This run uses the IHP SG13G2 PDK with a modified .lib file. The gates' delay, capacitance and power values were changed, so the results differ from those of the original IHP SG13G2. The other PDK files (.lef, .gds, wire RC) are unchanged.

<file path="config.mk">
export PLATFORM = ihp-sg13g2
export DESIGN_NAME = ps2_key_rx
export DESIGN_NICKNAME = d
export VERILOG_FILES = /design/src/rtl/ps2_key_rx.sv
export SDC_FILE = /design/constraint.sdc
export NUM_CORES = 1
export LEC_CHECK = 0
export ABC_AREA = 1
export BUFFER_PORTS_ARGS = -buffer_cell sg13g2_buf_1
export CAP_MARGIN = 20
export CORE_ASPECT_RATIO = 0.5
export CORE_MARGIN = 20
export CORE_UTILIZATION = 40
export CTS_CLUSTER_DIAMETER = 60
export DETAILED_ROUTE_END_ITERATION = 10
export GPL_TIMING_DRIVEN = 0
export LIB_FILES = /design/modified/sg13g2_stdcell_typ_1p20V_25C.lib
export PLACE_DENSITY = 0.57
export SLEW_MARGIN = 5
export SYNTH_ARGS = -nofsm -noshare
export SYNTH_HDL_FRONTEND = slang
export SYNTH_SLANG_ARGS = --single-unit
export TNS_END_PERCENT = 100
</file>
<file path="constraint.sdc">
create_clock -name clk -period 2.48 [get_ports clk]
set_clock_uncertainty 0.2 [all_clocks]
set_input_delay 0.248 -clock clk [delete_from_list [all_inputs] [get_ports clk]]
set_output_delay 0.248 -clock clk [all_outputs]
set_load 0.02 [all_outputs]
</file>
<file path="src/rtl/ps2_key_rx.sv">
// rtl/ps2_key_rx.sv - PS/2 keyboard receiver: synchroniser, glitch filter, frame FSM, E0/F0 decode.
// Optional PS2_TYPEMATIC_FILTER_EN suppresses typematic repeats of the held key.
module ps2_key_rx #(
   parameter int FILTER_LEN  = 8,
   parameter int TIMEOUT_CYC = 100000
) (
   input  logic        clk,
   input  logic        rst,
   input  logic        ps2_c,
   input  logic        ps2_d,
   output logic [10:0] key_event,
   output logic        key_strobe,
   output logic        frame_err
);

   localparam int FW = $clog2(FILTER_LEN + 1);
   localparam int TW = $clog2(TIMEOUT_CYC + 1);
   localparam logic [FW-1:0] FLT_LAST = FW'(FILTER_LEN - 1);
   localparam logic [TW-1:0] TO_LAST  = TW'(TIMEOUT_CYC - 1);

   typedef enum logic [1:0] {
      S_IDLE,
      S_DATA,
      S_PARITY,
      S_STOP
   } state_t;

   logic          r_c_s1, r_c_s2, r_d_s1, r_d_s2;
   logic          r_c_filt, r_d_filt, r_c_filt_q;
   logic [FW-1:0] r_c_cnt, r_d_cnt;

   state_t        r_state, w_next;
   logic [7:0]    r_shift;
   logic [2:0]    r_bit_cnt;
   logic          r_par;
   logic [TW-1:0] r_to_cnt;
   logic          r_ext_pend, r_brk_pend;
   logic [10:0]   r_key_event;
   logic          r_key_strobe, r_frame_err;

   logic          w_fall, w_stop_ok, w_stop_err, w_timeout, w_repeat;
   logic [10:0]   w_evt;

   // Two-flop synchronisers, then a counter that lets the filtered line
   // follow only after FILTER_LEN consecutive disagreeing samples.
   always_ff @(posedge clk) begin
      if (rst) begin
         r_c_s1     <= 1'b1;
         r_c_s2     <= 1'b1;
         r_d_s1     <= 1'b1;
         r_d_s2     <= 1'b1;
         r_c_filt   <= 1'b1;
         r_d_filt   <= 1'b1;
         r_c_filt_q <= 1'b1;
         r_c_cnt    <= '0;
         r_d_cnt    <= '0;
      end else begin
         r_c_s1     <= ps2_c;
         r_c_s2     <= r_c_s1;
         r_d_s1     <= ps2_d;
         r_d_s2     <= r_d_s1;
         r_c_filt_q <= r_c_filt;
         if (r_c_s2 == r_c_filt) begin
            r_c_cnt <= '0;
         end else if (r_c_cnt == FLT_LAST) begin
            r_c_filt <= r_c_s2;
            r_c_cnt  <= '0;
         end else begin
            r_c_cnt <= r_c_cnt + 1'b1;
         end
         if (r_d_s2 == r_d_filt) begin
            r_d_cnt <= '0;
         end else if (r_d_cnt == FLT_LAST) begin
            r_d_filt <= r_d_s2;
            r_d_cnt  <= '0;
         end else begin
            r_d_cnt <= r_d_cnt + 1'b1;
         end
      end
   end

   assign w_fall = r_c_filt_q & ~r_c_filt;

   always_comb begin
      w_next     = r_state;
      w_stop_ok  = 1'b0;
      w_stop_err = 1'b0;
      w_timeout  = 1'b0;
      case (r_state)
         S_IDLE: begin
            if (w_fall && !r_d_filt) w_next = S_DATA;
         end
         S_DATA: begin
            if (w_fall && r_bit_cnt == 3'd7) w_next = S_PARITY;
         end
         S_PARITY: begin
            if (w_fall) w_next = S_STOP;
         end
         S_STOP: begin
            if (w_fall) begin
               w_next = S_IDLE;
               if (r_d_filt && (^{r_shift, r_par})) w_stop_ok = 1'b1;
               else                                 w_stop_err = 1'b1;
            end
         end
         default: w_next = S_IDLE;
      endcase
      if (r_state != S_IDLE && !w_fall && r_to_cnt == TO_LAST) begin
         w_timeout = 1'b1;
         w_next    = S_IDLE;
      end
   end

   always_ff @(posedge clk) begin
      if (rst) begin
         r_state   <= S_IDLE;
         r_shift   <= '0;
         r_bit_cnt <= '0;
         r_par     <= 1'b0;
         r_to_cnt  <= '0;
      end else begin
         r_state <= w_next;
         if (r_state == S_IDLE || w_fall) r_to_cnt <= '0;
         else if (!w_timeout)             r_to_cnt <= r_to_cnt + 1'b1;
         if (w_fall) begin
            case (r_state)
               S_IDLE:   r_bit_cnt <= '0;
               S_DATA: begin
                  r_shift   <= {r_d_filt, r_shift[7:1]};
                  r_bit_cnt <= r_bit_cnt + 1'b1;
               end
               S_PARITY: r_par <= r_d_filt;
               default:  ;
            endcase
         end
      end
   end

   assign w_evt = {1'b1, r_ext_pend, r_brk_pend, r_shift};

`ifdef PS2_TYPEMATIC_FILTER_EN
   logic       r_held_vld;
   logic [8:0] r_held;
   logic       w_held_match;

   assign w_held_match = r_held_vld && (r_held == {r_ext_pend, r_shift});
   assign w_repeat     = !r_brk_pend && w_held_match;

   // Held key follows makes; a matching break releases it.
   always_ff @(posedge clk) begin
      if (rst) begin
         r_held_vld <= 1'b0;
         r_held     <= '0;
      end else if (w_stop_ok && r_shift != 8'hF0 && r_shift != 8'hE0) begin
         if (r_brk_pend) begin
            if (w_held_match) r_held_vld <= 1'b0;
         end else if (!w_held_match) begin
            r_held     <= {r_ext_pend, r_shift};
            r_held_vld <= 1'b1;
         end
      end
   end
`else
   assign w_repeat = 1'b0;
`endif

   always_ff @(posedge clk) begin
      if (rst) begin
         r_ext_pend   <= 1'b0;
         r_brk_pend   <= 1'b0;
         r_key_event  <= '0;
         r_key_strobe <= 1'b0;
         r_frame_err  <= 1'b0;
      end else begin
         r_key_strobe <= 1'b0;
         r_frame_err  <= w_stop_err | w_timeout;
         if (w_stop_ok) begin
            if (r_shift == 8'hF0) begin
               r_brk_pend <= 1'b1;
            end else if (r_shift == 8'hE0) begin
               r_ext_pend <= 1'b1;
            end else begin
               r_ext_pend <= 1'b0;
               r_brk_pend <= 1'b0;
               if (!w_repeat) begin
                  r_key_event  <= w_evt;
                  r_key_strobe <= 1'b1;
               end
            end
         end
      end
   end

   assign key_event  = r_key_event;
   assign key_strobe = r_key_strobe;
   assign frame_err  = r_frame_err;

endmodule

</file>
<file path="ihp-sg13g2_excerpts/config.mk">
# Excerpt of ihp-sg13g2/config.mk
# A value set with ?= is a default, which the design's own settings replace.
export DONT_USE_CELLS += \
sg13g2_lgcp_1 \
sg13g2_sighold \
sg13g2_slgcp_1 \
sg13g2_dfrbp_2
export CORE_MARGIN ?= 17.5
export PLACE_DENSITY ?= 0.65
export MIN_ROUTING_LAYER    ?= Metal2
export MAX_ROUTING_LAYER    ?= Metal5
</file>
<file path="ihp-sg13g2_excerpts/tech.lef">
# Excerpt of ihp-sg13g2/lef/sg13g2_tech.lef
LAYER Metal1
  TYPE ROUTING ;
  DIRECTION HORIZONTAL ;
  PITCH 0.42 ;
  WIDTH 0.16 ;
END Metal1
LAYER Metal2
  TYPE ROUTING ;
  DIRECTION VERTICAL ;
  PITCH 0.48 ;
  WIDTH 0.20 ;
END Metal2
LAYER Metal3
  TYPE ROUTING ;
  DIRECTION HORIZONTAL ;
  PITCH 0.42 ;
  WIDTH 0.20 ;
END Metal3
LAYER Metal4
  TYPE ROUTING ;
  DIRECTION VERTICAL ;
  PITCH 0.48 ;
  WIDTH 0.20 ;
END Metal4
LAYER Metal5
  TYPE ROUTING ;
  DIRECTION HORIZONTAL ;
  PITCH 0.42 ;
  WIDTH 0.20 ;
END Metal5
# Excerpt of ihp-sg13g2/lef/sg13g2_stdcell.lef
SITE CoreSite
  CLASS CORE ;
  SIZE 0.48 BY 3.78 ;
END CoreSite
</file>
<file path="ihp-sg13g2_excerpts/setRC.tcl">
# Excerpt of ihp-sg13g2/setRC.tcl
# kohm/um and pF/um, for estimates until the routed wires are extracted.
set_layer_rc -layer Metal2 -resistance 2.53519E-03 -capacitance 1.69121E-04
set_layer_rc -layer Metal3 -resistance 1.54329E-03 -capacitance 1.82832E-04
set_layer_rc -layer Metal4 -resistance 6.31424E-04 -capacitance 1.66454E-04
set_layer_rc -layer Metal5 -resistance 6.84051E-04 -capacitance 8.57431E-05
set_wire_rc -signal -resistance 2.07259E-03 -capacitance 1.73072E-04
set_wire_rc -clock -resistance 2.48603E-03 -capacitance 1.44812E-04
</file>
<file path="ihp-sg13g2_excerpts/modified/cells.lib">
/* modified .lib: these are not the original PDK's values */
/* Excerpt of the modified library that the flow read. It holds, for a selection of cell families,
   the type with the most total area after synthesis (run 1). Some cells of the worst setup path
   after synthesis (run 1) are included. Some of that path's arcs have their delay table, with only
   the index points near the path's slews and loads. Where several tables fit an arc's edges, the
   slowest sets its delay; tables that set no delay on this path are left out. The other tables are
   samples, cut to their first index points. Other cells, attributes and tables are omitted. */
/* /design/modified/sg13g2_stdcell_typ_1p20V_25C.lib (modified) */
library (sg13g2_stdcell_typ_1p20V_25C) {
  delay_model : table_lookup;
  capacitive_load_unit (1,pf);
  leakage_power_unit : "1pW";
  time_unit : "1ns";
  voltage_unit : "1V";
  input_threshold_pct_fall : 50;
  input_threshold_pct_rise : 50;
  nom_voltage : 1.2;
  output_threshold_pct_fall : 50;
  output_threshold_pct_rise : 50;
  slew_lower_threshold_pct_fall : 20;
  slew_lower_threshold_pct_rise : 20;
  slew_upper_threshold_pct_fall : 80;
  slew_upper_threshold_pct_rise : 80;
  power_lut_template (POWER_7x7ds1) {
    variable_1 : input_transition_time;
    variable_2 : total_output_net_capacitance;
  }
  lu_table_template (TIMING_DELAY_7x7ds1) {
    variable_1 : input_net_transition;
    variable_2 : total_output_net_capacitance;
  }
  power_lut_template (passive_POWER_7x1ds1) {
    variable_1 : input_transition_time;
  }
  cell (sg13g2_a21oi_1) {
    area : 9.072;
    cell_leakage_power : 89.2921;
    pin (Y) {
      direction : "output";
      function : "!((A1*A2)+B1)";
      timing () {
        related_pin : "A1";
        timing_sense : negative_unate;
        timing_type : combinational;
        cell_rise (TIMING_DELAY_7x7ds1) {
          index_1 ("0.0186, 0.0966");
          index_2 ("0.001, 0.0234");
          values ( \
            "0.0394046, 0.150111", \
            "0.0610242, 0.177376" \
          );
        }
      }
      internal_power () {
        related_pin : "B1";
        rise_power (POWER_7x7ds1) {
          index_1 ("0.0186, 0.0966");
          index_2 ("0.001, 0.0234");
          values ( \
            "0.00242526, 0.00290915", \
            "0.00236097, 0.00264001" \
          );
        }
      }
    }
    pin (A1) {
      direction : "input";
      capacitance : 0.00313448;
    }
    pin (A2) {
      direction : "input";
      capacitance : 0.00317147;
    }
    pin (B1) {
      direction : "input";
      capacitance : 0.00299342;
    }
  }
  cell (sg13g2_and2_1) {
    area : 9.072;
    cell_leakage_power : 59.1723;
    pin (X) {
      direction : "output";
      function : "(A*B)";
      timing () {
        related_pin : "A";
        timing_sense : positive_unate;
        timing_type : combinational;
        cell_rise (TIMING_DELAY_7x7ds1) {
          index_1 ("0.0186, 0.0966");
          index_2 ("0.001, 0.0234, 0.039");
          values ( \
            "0.0941424, 0.191816, 0.253875", \
            "0.139852, 0.238908, 0.300858" \
          );
        }
      }
    }
    pin (A) {
      direction : "input";
      capacitance : 0.00292394;
    }
    pin (B) {
      direction : "input";
      capacitance : 0.00291654;
    }
  }
  cell (sg13g2_buf_1) {
    area : 7.2576;
    cell_leakage_power : 57.3648;
    pin (X) {
      direction : "output";
      function : "A";
    }
    pin (A) {
      direction : "input";
      capacitance : 0.00287451;
    }
  }
  cell (sg13g2_buf_4) {
    area : 14.5152;
    pin (X) {
      direction : "output";
      function : "A";
      timing () {
        related_pin : "A";
        timing_sense : positive_unate;
        timing_type : combinational;
        cell_rise (TIMING_DELAY_7x7ds1) {
          index_1 ("0.0186, 0.0966, 0.174, 0.3294");
          index_2 ("0.001, 0.0936");
          values ( \
            "0.107711, 0.222637", \
            "0.171094, 0.287818", \
            "0.215945, 0.336428", \
            "0.282744, 0.411383" \
          );
        }
      }
    }
    pin (A) {
      direction : "input";
      capacitance : 0.00470173;
    }
  }
  cell (sg13g2_dfrbpq_1) {
    area : 48.9888;
    cell_leakage_power : 336.941;
    pin (Q) {
      direction : "output";
      function : "IQ";
      timing () {
        related_pin : "CLK";
        timing_sense : non_unate;
        timing_type : rising_edge;
        cell_rise (TIMING_DELAY_7x7ds1) {
          index_1 ("0.0186, 0.0966");
          index_2 ("0.001, 0.0234, 0.039");
          values ( \
            "0.132865, 0.188323, 0.225141", \
            "0.164801, 0.220747, 0.257664" \
          );
        }
      }
    }
    pin (CLK) {
      direction : "input";
      capacitance : 0.00274198;
      internal_power () {
        rise_power (passive_POWER_7x1ds1) {
          index_1 ("0.0186, 0.0966");
          values ( \
            "0.0101631, 0.00980766" \
          );
        }
      }
    }
    pin (D) {
      direction : "input";
      capacitance : 0.00140542;
    }
    pin (RESET_B) {
      direction : "input";
      capacitance : 0.00503579;
    }
    ff (IQ,IQN) {
      clear : "RESET_B'";
      clocked_on : "CLK";
      next_state : "D";
    }
  }
  cell (sg13g2_inv_1) {
    area : 5.4432;
    cell_leakage_power : 50.4026;
    pin (Y) {
      direction : "output";
      function : "!(A)";
      timing () {
        related_pin : "A";
        timing_sense : negative_unate;
        timing_type : combinational;
        cell_rise (TIMING_DELAY_7x7ds1) {
          index_1 ("0.0186, 0.0966, 0.174");
          index_2 ("0.001, 0.0234");
          values ( \
            "0.0304358, 0.125647", \
            "0.0589534, 0.188521", \
            "0.0731998, 0.238324" \
          );
        }
      }
    }
    pin (A) {
      direction : "input";
      capacitance : 0.00335492;
    }
  }
  cell (sg13g2_nand2_1) {
    area : 7.2576;
    cell_leakage_power : 47.1224;
    pin (Y) {
      direction : "output";
      function : "!(A*B)";
      timing () {
        related_pin : "A";
        timing_sense : negative_unate;
        timing_type : combinational;
        cell_fall (TIMING_DELAY_7x7ds1) {
          index_1 ("0.0186, 0.0966, 0.174, 0.3294");
          index_2 ("0.001, 0.0234");
          values ( \
            "0.0376866, 0.155177", \
            "0.066164, 0.206999", \
            "0.0822159, 0.251497", \
            "0.104168, 0.321444" \
          );
        }
      }
    }
    pin (A) {
      direction : "input";
      capacitance : 0.0032611;
    }
    pin (B) {
      direction : "input";
      capacitance : 0.00336528;
    }
  }
  cell (sg13g2_nor2_1) {
    area : 7.2576;
    cell_leakage_power : 62.1926;
    pin (Y) {
      direction : "output";
      function : "!(A+B)";
    }
    pin (A) {
      direction : "input";
      capacitance : 0.00294946;
    }
    pin (B) {
      direction : "input";
      capacitance : 0.00283149;
    }
  }
  cell (sg13g2_nor2_2) {
    area : 10.8864;
    pin (Y) {
      direction : "output";
      function : "!(A+B)";
      timing () {
        related_pin : "B";
        timing_sense : negative_unate;
        timing_type : combinational;
        cell_rise (TIMING_DELAY_7x7ds1) {
          index_1 ("0.0186, 0.0966, 0.174, 0.3294");
          index_2 ("0.001, 0.0234, 0.039");
          values ( \
            "0.0472126, 0.150962, 0.220362", \
            "0.078409, 0.202528, 0.273486", \
            "0.0944619, 0.245652, 0.322886", \
            "0.116724, 0.311595, 0.405364" \
          );
        }
      }
    }
    pin (A) {
      direction : "input";
      capacitance : 0.00562922;
    }
    pin (B) {
      direction : "input";
      capacitance : 0.00543619;
    }
  }
  cell (sg13g2_o21ai_1) {
    area : 9.072;
    cell_leakage_power : 77.2504;
    pin (Y) {
      direction : "output";
      function : "!((A1+A2)*B1)";
      timing () {
        related_pin : "A2";
        timing_sense : negative_unate;
        timing_type : combinational;
        cell_rise (TIMING_DELAY_7x7ds1) {
          index_1 ("0.0186, 0.0966");
          index_2 ("0.001, 0.0234");
          values ( \
            "0.0491264, 0.181746", \
            "0.0738338, 0.211673" \
          );
        }
      }
      internal_power () {
        related_pin : "B1";
        rise_power (POWER_7x7ds1) {
          index_1 ("0.0186, 0.0966, 0.174");
          index_2 ("0.001, 0.0234, 0.039");
          values ( \
            "0.00115651, 0.00150723, 0.00150202", \
            "0.00105178, 0.00134604, 0.00137266", \
            "0.00115304, 0.00124726, 0.00134038" \
          );
        }
      }
    }
    pin (A1) {
      direction : "input";
      capacitance : 0.00293325;
    }
    pin (A2) {
      direction : "input";
      capacitance : 0.00290632;
    }
    pin (B1) {
      direction : "input";
      capacitance : 0.00279238;
    }
  }
  cell (sg13g2_or2_1) {
    area : 9.072;
    cell_leakage_power : 72.3838;
    pin (X) {
      direction : "output";
      function : "(A+B)";
      timing () {
        related_pin : "A";
        timing_sense : positive_unate;
        timing_type : combinational;
        cell_rise (TIMING_DELAY_7x7ds1) {
          index_1 ("0.0186, 0.0966, 0.174");
          index_2 ("0.001, 0.0234, 0.039");
          values ( \
            "0.0772224, 0.167607, 0.22711", \
            "0.128137, 0.219238, 0.278814", \
            "0.160971, 0.253264, 0.312783" \
          );
        }
      }
    }
    pin (A) {
      direction : "input";
      capacitance : 0.00204906;
    }
    pin (B) {
      direction : "input";
      capacitance : 0.00190661;
    }
  }
  cell (sg13g2_tiehi) {
    area : 7.2576;
    cell_leakage_power : 44.1302;
    pin (L_HI) {
      direction : "output";
      function : "1";
    }
  }
  cell (sg13g2_xnor2_1) {
    area : 14.5152;
    pin (Y) {
      direction : "output";
      function : "!(A^B)";
      timing () {
        related_pin : "A";
        timing_sense : positive_unate;
        timing_type : combinational;
        when : "B";
        cell_rise (TIMING_DELAY_7x7ds1) {
          index_1 ("0.0186, 0.0966");
          index_2 ("0.001, 0.0234");
          values ( \
            "0.111575, 0.215582", \
            "0.158982, 0.264496" \
          );
        }
      }
    }
    pin (A) {
      direction : "input";
      capacitance : 0.00556557;
    }
    pin (B) {
      direction : "input";
      capacitance : 0.00503743;
    }
  }
  cell (sg13g2_xor2_1) {
    area : 14.5152;
    cell_leakage_power : 112.738;
    pin (X) {
      direction : "output";
      function : "(A^B)";
    }
    pin (A) {
      direction : "input";
      capacitance : 0.00568782;
    }
    pin (B) {
      direction : "input";
      capacitance : 0.00508425;
    }
  }
}
</file>
(results with the modified .lib)
# == The excerpt's cells in the synthesized netlist (run 1) ==
# synth_cells_by_type
cell_type,n,area_um2
dfrbpq_1,61,2988.3
a21oi_1,42,381.0
o21ai_1,41,372.0
nand2_1,34,246.8
inv_1,45,244.9
nor2_1,30,217.7
buf_1,6,43.5
xor2_1,3,43.5
buf_4,1,14.5
xnor2_1,1,14.5
nor2_2,1,10.9
and2_1,1,9.1
or2_1,1,9.1
tiehi,1,7.3
other types (16),50,508.0
total,318,5111.1

# == Cell delays on the worst setup path before layout (run 1) ==
# No wires, ideal clock.
# synth_launch
path_type,flip-flop to flip-flop
launch_clk_at_ns,0.0000
# synth_arcs
cell_type,pins,edges,input_transition_ns,fanout,load_pF,cell_delay_ns
dfrbpq_1,CLK to Q,rise to rise,0.0000,6,0.0242,0.1824
xnor2_1,A to Y,rise to rise,0.0902,1,0.0033,0.1660
nand2_1,A to Y,rise to fall,0.1051,2,0.0064,0.1024
nand2_1,B to Y,fall to rise,0.0783,1,0.0031,0.0666
a21oi_1,B1 to Y,rise to fall,0.0475,2,0.0055,0.0358
o21ai_1,A2 to Y,fall to rise,0.0490,1,0.0033,0.0726
nand2_1,A to Y,rise to fall,0.0619,1,0.0057,0.0810
a21oi_2,B1 to Y,fall to rise,0.0649,4,0.0125,0.0766
nand2_1,A to Y,rise to fall,0.0701,3,0.0109,0.1151
nor2_2,B to Y,fall to rise,0.1234,2,0.0083,0.1276
buf_4,A to X,rise to rise,0.1058,10,0.0331,0.2170
nand2_1,A to Y,rise to fall,0.0798,1,0.0032,0.0731
a21oi_1,A1 to Y,fall to rise,0.0526,1,0.0014,0.0508
# synth_capture
arrival_time_ns,1.3669
t_required_ns,2.1729
slack_ns,0.8060

(results with the modified .lib)
==> impl_metrics.env, run 1 <==
export IMPL_crit_path_top_delay_cell="buf_1"
export IMPL_globalRouteTotalUtil_pct=4.69
export IMPL_synthToLayoutAreaGrowth_pct=28.1
export IMPL_path_clk_slew_ns=0.05
export IMPL_tns_ns=0
export IMPL_synth_top_cell_by_area="dfrbpq_1"
export IMPL_clk_path_buf_depth=2
export IMPL_routed_via_density=5.09
export IMPL_fin_nets=429
export IMPL_yosysSeqAreaShare_pct=58.5
export IMPL_post_cts_resized=0
export IMPL_max_freq_mhz=454
export IMPL_min_delay_start="r_d_s1"
export IMPL_place_detailed_hpwl_mm=5.62
export IMPL_whs_path_depth=1
export IMPL_rsz0062_at_grt="false"
export IMPL_num_vias=2167
export IMPL_slew_limit_headroom_pct=76.7
export IMPL_row_count=20
export IMPL_slew_viol_final=0
export IMPL_layout_cells_non_filler=426
export IMPL_cts_tree="done"
export IMPL_worstSetupPathType="reg -> reg"
export IMPL_crit_required_ns=2.70
export IMPL_ir_drop_mv=10.2
export IMPL_worst_path_most_repeated_cell="nand2_1"
export IMPL_dp_cells=403
export IMPL_hold_end="r_d_s2"
export IMPL_synth_cells=318
export IMPL_p_per_area_nw_per_um2=414
export IMPL_r2r_start="r_shift[3]"
export IMPL_port_buffer_count=16
export IMPL_p_switching_mw=0.417
export IMPL_cts_made_buffers=17
export IMPL_final_hold_violation_count=0
export IMPL_clk_latency_ns=0.53
export IMPL_outcome="finished, violations left"
export IMPL_grt_max_degree=17
export IMPL_grt_pass1_wl_mm=12.9
export IMPL_drv_cap=0
export IMPL_period_needed_ns=2.20
export IMPL_arrival_ns=2.43
export IMPL_cts_root_buffer="buf_8"
export IMPL_drt_wirelength_per_cell_microns=17.5
export IMPL_gp_congestion=0.453
export IMPL_power_frac_comb_pct=1.0
export IMPL_layout_setup_ws_ns=0.278
export IMPL_p_leak_nw=276
export IMPL_place_area_sq_um=5730
export IMPL_cp_start_kind="flip-flop"
export IMPL_htreeDepth=4
export IMPL_drive_above_1_share_pct=7.51
export IMPL_core_sq_um=12000
export IMPL_die_w_microns=200
export IMPL_setup_viol=0
export IMPL_worstSetupEndpointType="flip-flop"
export IMPL_synth_main_ff_cell="dfrbpq_1"
export IMPL_final_cell_mix="dfrbpq_1 (61), tiehi (61), inv_1 (45)"
export IMPL_synth_top_area_share_pct=58.5
export IMPL_drv_fanout=1
export IMPL_reg2reg_depth=13
export IMPL_cpPeakStageDelay_ns=0.26
export IMPL_synth_seq_cells=61
export IMPL_ff2ff_setup_slack_ns=0.28
export IMPL_violations="fanout limit"
export IMPL_cp_max_fo=8
export IMPL_synthTopCellsByArea="dfrbpq_1 (58%), a21oi_1 (7.5%), o21ai_1 (7.3%)"
export IMPL_drtPass1Iterations=4
export IMPL_start_util_pct=42.4
export IMPL_p_int_mw=2.30
export IMPL_ys_warn_count=1
export IMPL_syn_cell_area_sq_um=5110
export IMPL_fin_area_sq_um=6550
export IMPL_drc_errors=0
export IMPL_tap_cells=0
export IMPL_synth_cell_types=30
export IMPL_die_area_sq_um=24000
export IMPL_avgSynthCellArea_sq_um=16.1
export IMPL_pwr_share_seq_pct=44.6
export IMPL_antenna_left=0
export IMPL_cts_sinks=61
export IMPL_first_iter_violations=48
export IMPL_first_global_vias=2325
export IMPL_holdCritPathClass="reg -> reg"
export IMPL_pwr_share_clk_pct=54.4
export IMPL_wl_mm=7.47
export IMPL_die_y_microns=120
export IMPL_hold_slack_ns=0.0533
export IMPL_timing_final_crit_share_pct=88.8
export IMPL_final_core_util_pct=54.4
export IMPL_n_antenna_cell=0
export IMPL_tightest_slew_ns=0.584
export IMPL_place_ws_ns=0.280
export IMPL_cp_cell_sequence="xnor2_1, nand2_1, nand2_1, a21oi_1, o21ai_1, nand2_1, a21oi_2, nand2_1, nor2_2, buf_4, buf_1, nand2_1, a21oi_1"
export IMPL_total_power_mw=2.71
export IMPL_antenna_found_initial=0
export IMPL_r2r_end="key_event[7]"
export IMPL_overflow=0
export IMPL_io_pins=17
export IMPL_switching_share_pct=15.4
[cell families (layout without fill, tap and decap cells)]
kind of cell	Yosys count	in the layout	synth area share [%]
other cells	1	61	0.142
flops	61	61	58.5
buf+inv	56	104	6.67
simple gates	109	109	17.9
xor+xnor	4	4	1.14
compound gates	87	87	15.7
[power groups by stage]
| stage | clock [mW] | combinational, mW | sequential [mW] |
|---|---|---|---|
| 6_report | 1.48 | 0.0269 | 1.21 |
| 2_1_floorplan | 0 | 0.0160 | 1.23 |
| 3_3_place_gp | 0 | 0.0208 | 1.23 |
| 3_5_place_dp | 0 | 0.0231 | 1.23 |
| 5_1_grt | 1.55 | 0.0327 | 1.21 |
| 4_1_cts | 1.50 | 0.0262 | 1.21 |
[metal layers]
| layer | part of all wire [%] | vias to the layer above | global-route usage (%) | routed length [microns] |
|---|---|---|---|---|
| Metal5 | 0 | - | 0 | 0 |
| Metal4 | 0.60 | 0 | 0 | 45 |
| Metal3 | 47 | 12 | 8.24 | 3490 |
| Metal2 | 53 | 919 | 10.8 | 3930 |
| Metal1 | - | 1236 | - | - |
[timing repair]
action / in CTS / in global routing
endpoints found under the hold margin: 3 / 0
setup buffers: 0 / 0
hold buffers: 3 / 0
[sequential cells by signal, indices dropped and copies added, names as in the netlist]
| signal | count |
|---|---|
| r_to_cnt | 17 |
| key_event | 11 |
| r_shift | 8 |
| r_c_cnt | 4 |
| r_d_cnt | 4 |
| r_bit_cnt | 3 |
| r_state | 2 |
| frame_err | 1 |
| key_strobe | 1 |
| r_brk_pend | 1 |
| r_c_filt | 1 |
| r_c_filt_q | 1 |
| r_c_s1 | 1 |
| r_c_s2 | 1 |
| r_d_filt | 1 |
| r_d_s1 | 1 |
| r_d_s2 | 1 |
| r_ext_pend | 1 |
| r_par | 1 |
[worst max-delay path, delay by kind of cell (launching register included)]
kind / cells / cell delay, ns
flops: 1 / 0.23
buf+inv: 2 / 0.47
compound gates: 4 / 0.29
simple gates: 6 / 0.73
xor+xnor: 1 / 0.19
[synth_stat cells, types with 2 or more instances]
| cell type | instances |
|---|---|
| nor2_1 | 30 |
| inv_1 | 45 |
| a22oi_1 | 2 |
| dfrbpq_1 | 61 |
| nor2b_2 | 3 |
| a21oi_1 | 42 |
| nand2_2 | 4 |
| nor2b_1 | 3 |
| nand4_1 | 3 |
| nor4_1 | 3 |
| o21ai_1 | 41 |
| nand3_1 | 7 |
| nor3_1 | 10 |
| inv_4 | 2 |
| buf_1 | 6 |
| nand2b_1 | 7 |
| xor2_1 | 3 |
| nand2_1 | 34 |
[worst max path at each step]
stage	depth (start not counted)	from	to	slack [ns]
final	13	r_shift[3]	key_event[7]	0.28
after global routing	15	r_shift[1]	key_event[5]	0.04
after CTS	13	r_shift[3]	key_event[7]	0.27
after detailed placement	15	r_shift[1]	key_event[7]	0.28
after global placement	12	r_shift[3]	key_event[3]	0.59
after floorplan	12	r_shift[3]	key_event[0]	0.81
[final cells by class]
type / instances / area [sq um]
tie: 61 / 443
fill: 681 / 5500
multi-input combinational: 200 / 1770
inverter: 48 / 274
buffer: 8 / 67.1
sequential: 61 / 2990
clock buffer: 20 / 771
timing repair buffer: 28 / 230
(Power assumes the default switching activity.)
==> run 2: changes to the inputs <==
--- a/config.mk
+++ b/config.mk
@@ -8,7 +8,7 @@
 export ABC_AREA = 1
 export BUFFER_PORTS_ARGS = -buffer_cell sg13g2_buf_1
 export CAP_MARGIN = 20
-export CORE_ASPECT_RATIO = 0.5
+export CORE_ASPECT_RATIO = 1.1
 export CORE_MARGIN = 20
 export CORE_UTILIZATION = 40
 export CTS_CLUSTER_DIAMETER = 60
(results with the modified .lib)
==> impl_metrics.env, run 2 (synthesis gave the netlist of run 1 again) <==
export IMPL_outcome="finished, violations left"
export IMPL_violations="fanout limit"
export IMPL_place_detailed_hpwl_mm=5.43
export IMPL_routed_via_density=5.12
export IMPL_grt_max_degree=17
export IMPL_critPathTopFamily="simple AND/OR/NAND/NOR gates"
export IMPL_cp_cell_sequence="inv_2, nand2_1, nor3_2, nand2_1, nor2_2, buf_4, buf_2, nand2_1, a21oi_1"
export IMPL_tap_cells=0
export IMPL_wl_mm=7.39
export IMPL_die_area_sq_um=23400
export IMPL_fin_area_sq_um=6220
export IMPL_globalRouteTotalUtil_pct=4.81
export IMPL_crit_cells=9
export IMPL_whs_path_depth=2
export IMPL_cpPeakStageDelay_ns=0.38
export IMPL_num_vias=2203
export IMPL_cp_start_kind="flip-flop"
export IMPL_cp_max_fo=8
export IMPL_worst_path_most_repeated_cell="nand2_1"
export IMPL_drt_wirelength_per_cell_microns=17.2
export IMPL_rsz0062_at_grt="false"
export IMPL_setup_viol=0
export IMPL_cts_tree="done"
export IMPL_n_antenna_cell=0
export IMPL_row_count=30
export IMPL_worstSetupPathType="reg -> reg"
export IMPL_gp_congestion=0.469
export IMPL_worstSetupEndpointType="flip-flop"
export IMPL_clk_latency_ns=0.59
export IMPL_start_util_pct=41.9
export IMPL_pwr_share_clk_pct=40.6
export IMPL_reg2reg_depth=9
export IMPL_arrival_ns=2.49
export IMPL_drive_above_1_share_pct=7.67
export IMPL_p_switching_mw=0.311
export IMPL_first_global_vias=2235
export IMPL_drv_fanout=1
export IMPL_drv_cap=0
export IMPL_crit_required_ns=2.76
export IMPL_period_needed_ns=2.21
export IMPL_regMostFlops="r_to_cnt"
export IMPL_cts_root_buffer="buf_4"
export IMPL_drc_errors=0
export IMPL_synthToLayoutAreaGrowth_pct=21.7
export IMPL_hold_slack_ns=0.0602
export IMPL_power_frac_comb_pct=1.3
export IMPL_port_buffer_count=16
export IMPL_htreeDepth=4
export IMPL_core_sq_um=12200
export IMPL_crit_path_top_delay_cell="nor3_2"
export IMPL_die_y_microns=159
export IMPL_slew_viol_final=0
export IMPL_crit_buf_inv=3
export IMPL_first_iter_violations=75
export IMPL_p_per_area_nw_per_um2=334
export IMPL_switching_share_pct=15.0
export IMPL_tightest_slew_ns=0.450
export IMPL_max_freq_mhz=453
export IMPL_antenna_found_initial=0
export IMPL_cts_sinks=61
export IMPL_place_area_sq_um=5730
export IMPL_path_clk_slew_ns=0.06
export IMPL_final_cell_mix="dfrbpq_1 (61), tiehi (61), inv_1 (45)"
export IMPL_grt_pass1_wl_mm=12.7
export IMPL_slew_limit_headroom_pct=82.1
export IMPL_drtPass1Iterations=4
export IMPL_antenna_left=0
export IMPL_cts_made_buffers=17
export IMPL_io_pins=17
export IMPL_largest_reg_flops=17
export IMPL_tns_ns=0
export IMPL_fin_nets=433
export IMPL_clk_path_buf_depth=2
export IMPL_holdCritPathClass="reg -> reg"
export IMPL_final_hold_violation_count=0
export IMPL_die_w_microns=148
export IMPL_pwr_share_seq_pct=58.1
export IMPL_p_int_mw=1.77
export IMPL_ir_drop_mv=2.99
export IMPL_p_leak_nw=290
export IMPL_timing_final_crit_share_pct=89.0
export IMPL_overflow=0
-- run 2: routing by layer --
metal | wire [microns] | track usage, % | vias up | part of all wire [%]
Metal5 | 0 | 0 | - | 0
Metal4 | 94 | 0 | 0 | 1.3
Metal3 | 3060 | 7.40 | 25 | 41
Metal2 | 4230 | 12.4 | 930 | 57
Metal1 | - | - | 1248 | -
-- run 2: area by class of cell --
cell class | instances | area [sq um]
Sequential cell | 61 | 2990
Inverter | 48 | 274
Multi-Input combinational cell | 200 | 1770
Timing Repair Buffer | 32 | 261
Buffer | 8 | 67.1
Tie cell | 61 | 443
Clock buffer | 20 | 414
Fill cell | 731 | 5970
-- run 2: power by group through the flow --
| stage | logic (mW) | clock network [mW] | registers [mW] |
|---|---|---|---|
| CTS | 0.0264 | 0.866 | 1.21 |
| finish | 0.0273 | 0.843 | 1.21 |
| detailed placement | 0.0233 | 0 | 1.23 |
| global route | 0.0324 | 0.907 | 1.21 |
| global placement | 0.0212 | 0 | 1.23 |
| floorplan | 0.0160 | 0 | 1.23 |
-- run 2: worst paths after layout --
kind         slack, ns    startpoint           end
max               0.27      r_c_filt  key_event[8]
max reg2reg       0.27      r_c_filt  key_event[8]
min               0.06  key_event[5]  key_event[5]
min reg2reg       0.06  key_event[5]  key_event[5]
-- run 2: worst min-delay path, cell delays in order, from the launching register on --
cell	delay (ns)
dfrbpq_1	0.16
o21ai_1	0.03
a21oi_1	0.04
-- run 2: repair_timing --
item                                    in CTS  in global routing
hold buffers                                 3                  0
gates resized for setup                      0                  1
endpoints found under the setup margin       0                  8
hold endpoints to repair                     3                  0
setup buffers                                0                  4
-- run 2: stage by stage --
stage | util (%) | total power [mW] | setup WS [ns] | std cells
floorplan | - | 1.24 | 0.806 | 378
global route | 51.0 | 2.15 | 0.0554 | 430
global placement | 46.4 | 1.25 | 0.500 | 394
CTS | 50.8 | 2.10 | 0.166 | 426
detailed placement | 47.0 | 1.25 | 0.211 | 403
finish | 51.0 | 2.08 | 0.274 | 430
==> run 3: changes to the inputs <==
==> constraint.sdc (replaced) <==
create_clock -name clk -period 2.25 [get_ports clk]
set_clock_uncertainty 0.2 [all_clocks]
set_input_delay 0.225 -clock clk [delete_from_list [all_inputs] [get_ports clk]]
set_output_delay 0.225 -clock clk [all_outputs]
set_load 0.02 [all_outputs]
(results with the modified .lib)
==> impl_metrics.env, run 3 (synthesis gave the netlist of run 1 again) <==
export IMPL_outcome="finished, violations left"
export IMPL_violations="fanout limit"
export IMPL_period_needed_ns=2.05
export IMPL_fin_area_sq_um=6230
export IMPL_cts_tree="done"
export IMPL_routed_via_density=5.10
export IMPL_path_clk_slew_ns=0.06
export IMPL_reg2reg_depth=13
export IMPL_die_area_sq_um=23400
export IMPL_crit_end="key_event[8]"
export IMPL_slew_viol_final=0
export IMPL_start_util_pct=41.9
export IMPL_drv_fanout=1
export IMPL_pwr_share_clk_pct=40.6
export IMPL_slew_limit_headroom_pct=81.3
export IMPL_p_switching_mw=0.342
export IMPL_place_area_sq_um=5730
export IMPL_n_antenna_cell=0
export IMPL_drtPass1Iterations=4
export IMPL_r2r_start="r_shift[3]"
export IMPL_tns_ns=0
export IMPL_rsz0062_at_grt="false"
export IMPL_clk_path_buf_depth=2
export IMPL_drv_cap=0
export IMPL_grt_max_degree=17
export IMPL_grt_pass1_wl_mm=12.7
export IMPL_r2r_end="key_event[8]"
export IMPL_synthToLayoutAreaGrowth_pct=21.9
export IMPL_worstSetupEndpointType="flip-flop"
export IMPL_setup_viol=0
export IMPL_final_cell_mix="dfrbpq_1 (61), tiehi (61), inv_1 (45)"
export IMPL_use_metal3_pct=7.46
export IMPL_clk_latency_ns=0.59
export IMPL_port_buffer_count=16
export IMPL_timing_final_crit_share_pct=91.3
export IMPL_cts_made_buffers=17
export IMPL_p_leak_nw=290
export IMPL_tightest_slew_ns=0.469
export IMPL_arrival_ns=2.34
export IMPL_holdCritPathClass="reg -> reg"
export IMPL_grtUsagemetal2_pct=12.4
export IMPL_tap_cells=0
export IMPL_pwr_share_seq_pct=58.1
export IMPL_htreeDepth=4
export IMPL_largest_reg_flops=17
export IMPL_hold_slack_ns=0.0586
export IMPL_num_vias=2191
export IMPL_place_detailed_hpwl_mm=5.43
export IMPL_grtUsagemetal4_pct=0
export IMPL_antenna_left=0
export IMPL_antenna_found_initial=0
export IMPL_globalRouteTotalUtil_pct=4.83
export IMPL_power_frac_comb_pct=1.3
export IMPL_grt_busiest_layer="Metal2"
export IMPL_cts_root_buffer="buf_4"
export IMPL_ir_drop_mv=3.29
export IMPL_drc_errors=0
export IMPL_io_pins=17
export IMPL_p_int_mw=1.95
export IMPL_die_y_microns=159
export IMPL_regMostFlops="r_to_cnt"
export IMPL_cp_start_kind="flip-flop"
export IMPL_overflow=0
export IMPL_cts_sinks=61
export IMPL_die_w_microns=148
export IMPL_row_count=30
export IMPL_gp_congestion=0.469
export IMPL_final_hold_violation_count=0
export IMPL_layout_cells_non_filler=430
export IMPL_critPathLaunch="r_shift[3]"
export IMPL_drt_wirelength_per_cell_microns=17.2
export IMPL_max_freq_mhz=487
export IMPL_crit_required_ns=2.53
export IMPL_first_global_vias=2239
export IMPL_first_iter_violations=64
export IMPL_drive_above_1_share_pct=8.14
export IMPL_wl_mm=7.38
export IMPL_fin_nets=433
export IMPL_dp_cells=403
export IMPL_p_per_area_nw_per_um2=367
export IMPL_whs_path_depth=2
export IMPL_cp_max_fo=8
export IMPL_switching_share_pct=14.9
export IMPL_worstSetupPathType="reg -> reg"
export IMPL_num_fill_cells=730
export IMPL_core_sq_um=12200
export IMPL_ff2ff_setup_slack_ns=0.20
## run 3: cell types whose count changed in the layout (fill, tap and decap cells not counted)
cell     before  now
nand2_2       4    5
buf_4         2    3
nand2_1      34   33
buf_1        37   36
## run 3: stage by stage
| step | total power, mW | util [%] | worst slack [ns] |
|---|---|---|---|
| global route | 2.36 | 51.1 | 0.00856 |
| floorplan | 1.37 | - | 0.576 |
| finish | 2.29 | 51.1 | 0.196 |
| global placement | 1.38 | 46.4 | 0.270 |
| CTS | 2.31 | 50.8 | 0.0696 |
| detailed placement | 1.38 | 47.0 | -0.0189 |
## run 3: worst max-delay path, cell delays in order, from the launching register on
cell	delay [ns]
dfrbpq_1	0.22
xnor2_1	0.18
nand2_1	0.11
nand2_1	0.07
a21oi_1	0.04
o21ai_1	0.08
nand2_1	0.09
a21oi_2	0.12
nand2_2	0.12
nor2_2	0.16
buf_4	0.21
buf_4	0.19
nand2_1	0.08
a21oi_1	0.06
## run 3: what timing repair did
item,in CTS,in global routing
gates resized for setup,1,3
hold buffers,3,0
pin swaps,1,1
setup buffers,1,3
endpoints found under the hold margin,3,0
setup endpoints to repair,8,11
## run 3: worst min-delay path by stage
stage	startpoint	to	slack [ns]
final	key_event[5]	key_event[5]	0.06
after detailed placement	key_event[7]	key_event[7]	0.05
after global placement	r_d_s1	r_d_s2	0.04
after floorplan	r_c_cnt[0]	r_c_cnt[0]	0.03
after CTS	key_event[7]	key_event[7]	0.06
after global routing	key_event[7]	key_event[7]	0.08
## run 3: layout make-up
| type | count | area (sq um) | share of cell area [%] |
|---|---|---|---|
| Sequential cell | 61 | 2990 | 47.9 |
| Multi-Input combinational cell | 200 | 1780 | 28.5 |
| Tie cell | 61 | 443 | 7.10 |
| Clock buffer | 20 | 414 | 6.64 |
| Inverter | 48 | 274 | 4.40 |
| Timing Repair Buffer | 32 | 269 | 4.31 |
| Buffer | 8 | 67.1 | 1.08 |
## run 3: power by group through the flow
stage               sequential [mW]  combinational (mW)  clock [mW]
floorplan                      1.35              0.0177           0
global placement               1.35              0.0234           0
detailed placement             1.35              0.0257           0
CTS                            1.33              0.0291       0.954
global route                   1.33              0.0359        1.00
finish                         1.33              0.0302       0.929
## run 3: routing by layer
layer,wire length (microns),vias to the layer above,share of wire (%)
Metal5,0,-,0
Metal3,3080,21,42
Metal2,4210,920,57
Metal4,88,0,1.2
Metal1,-,1250,-
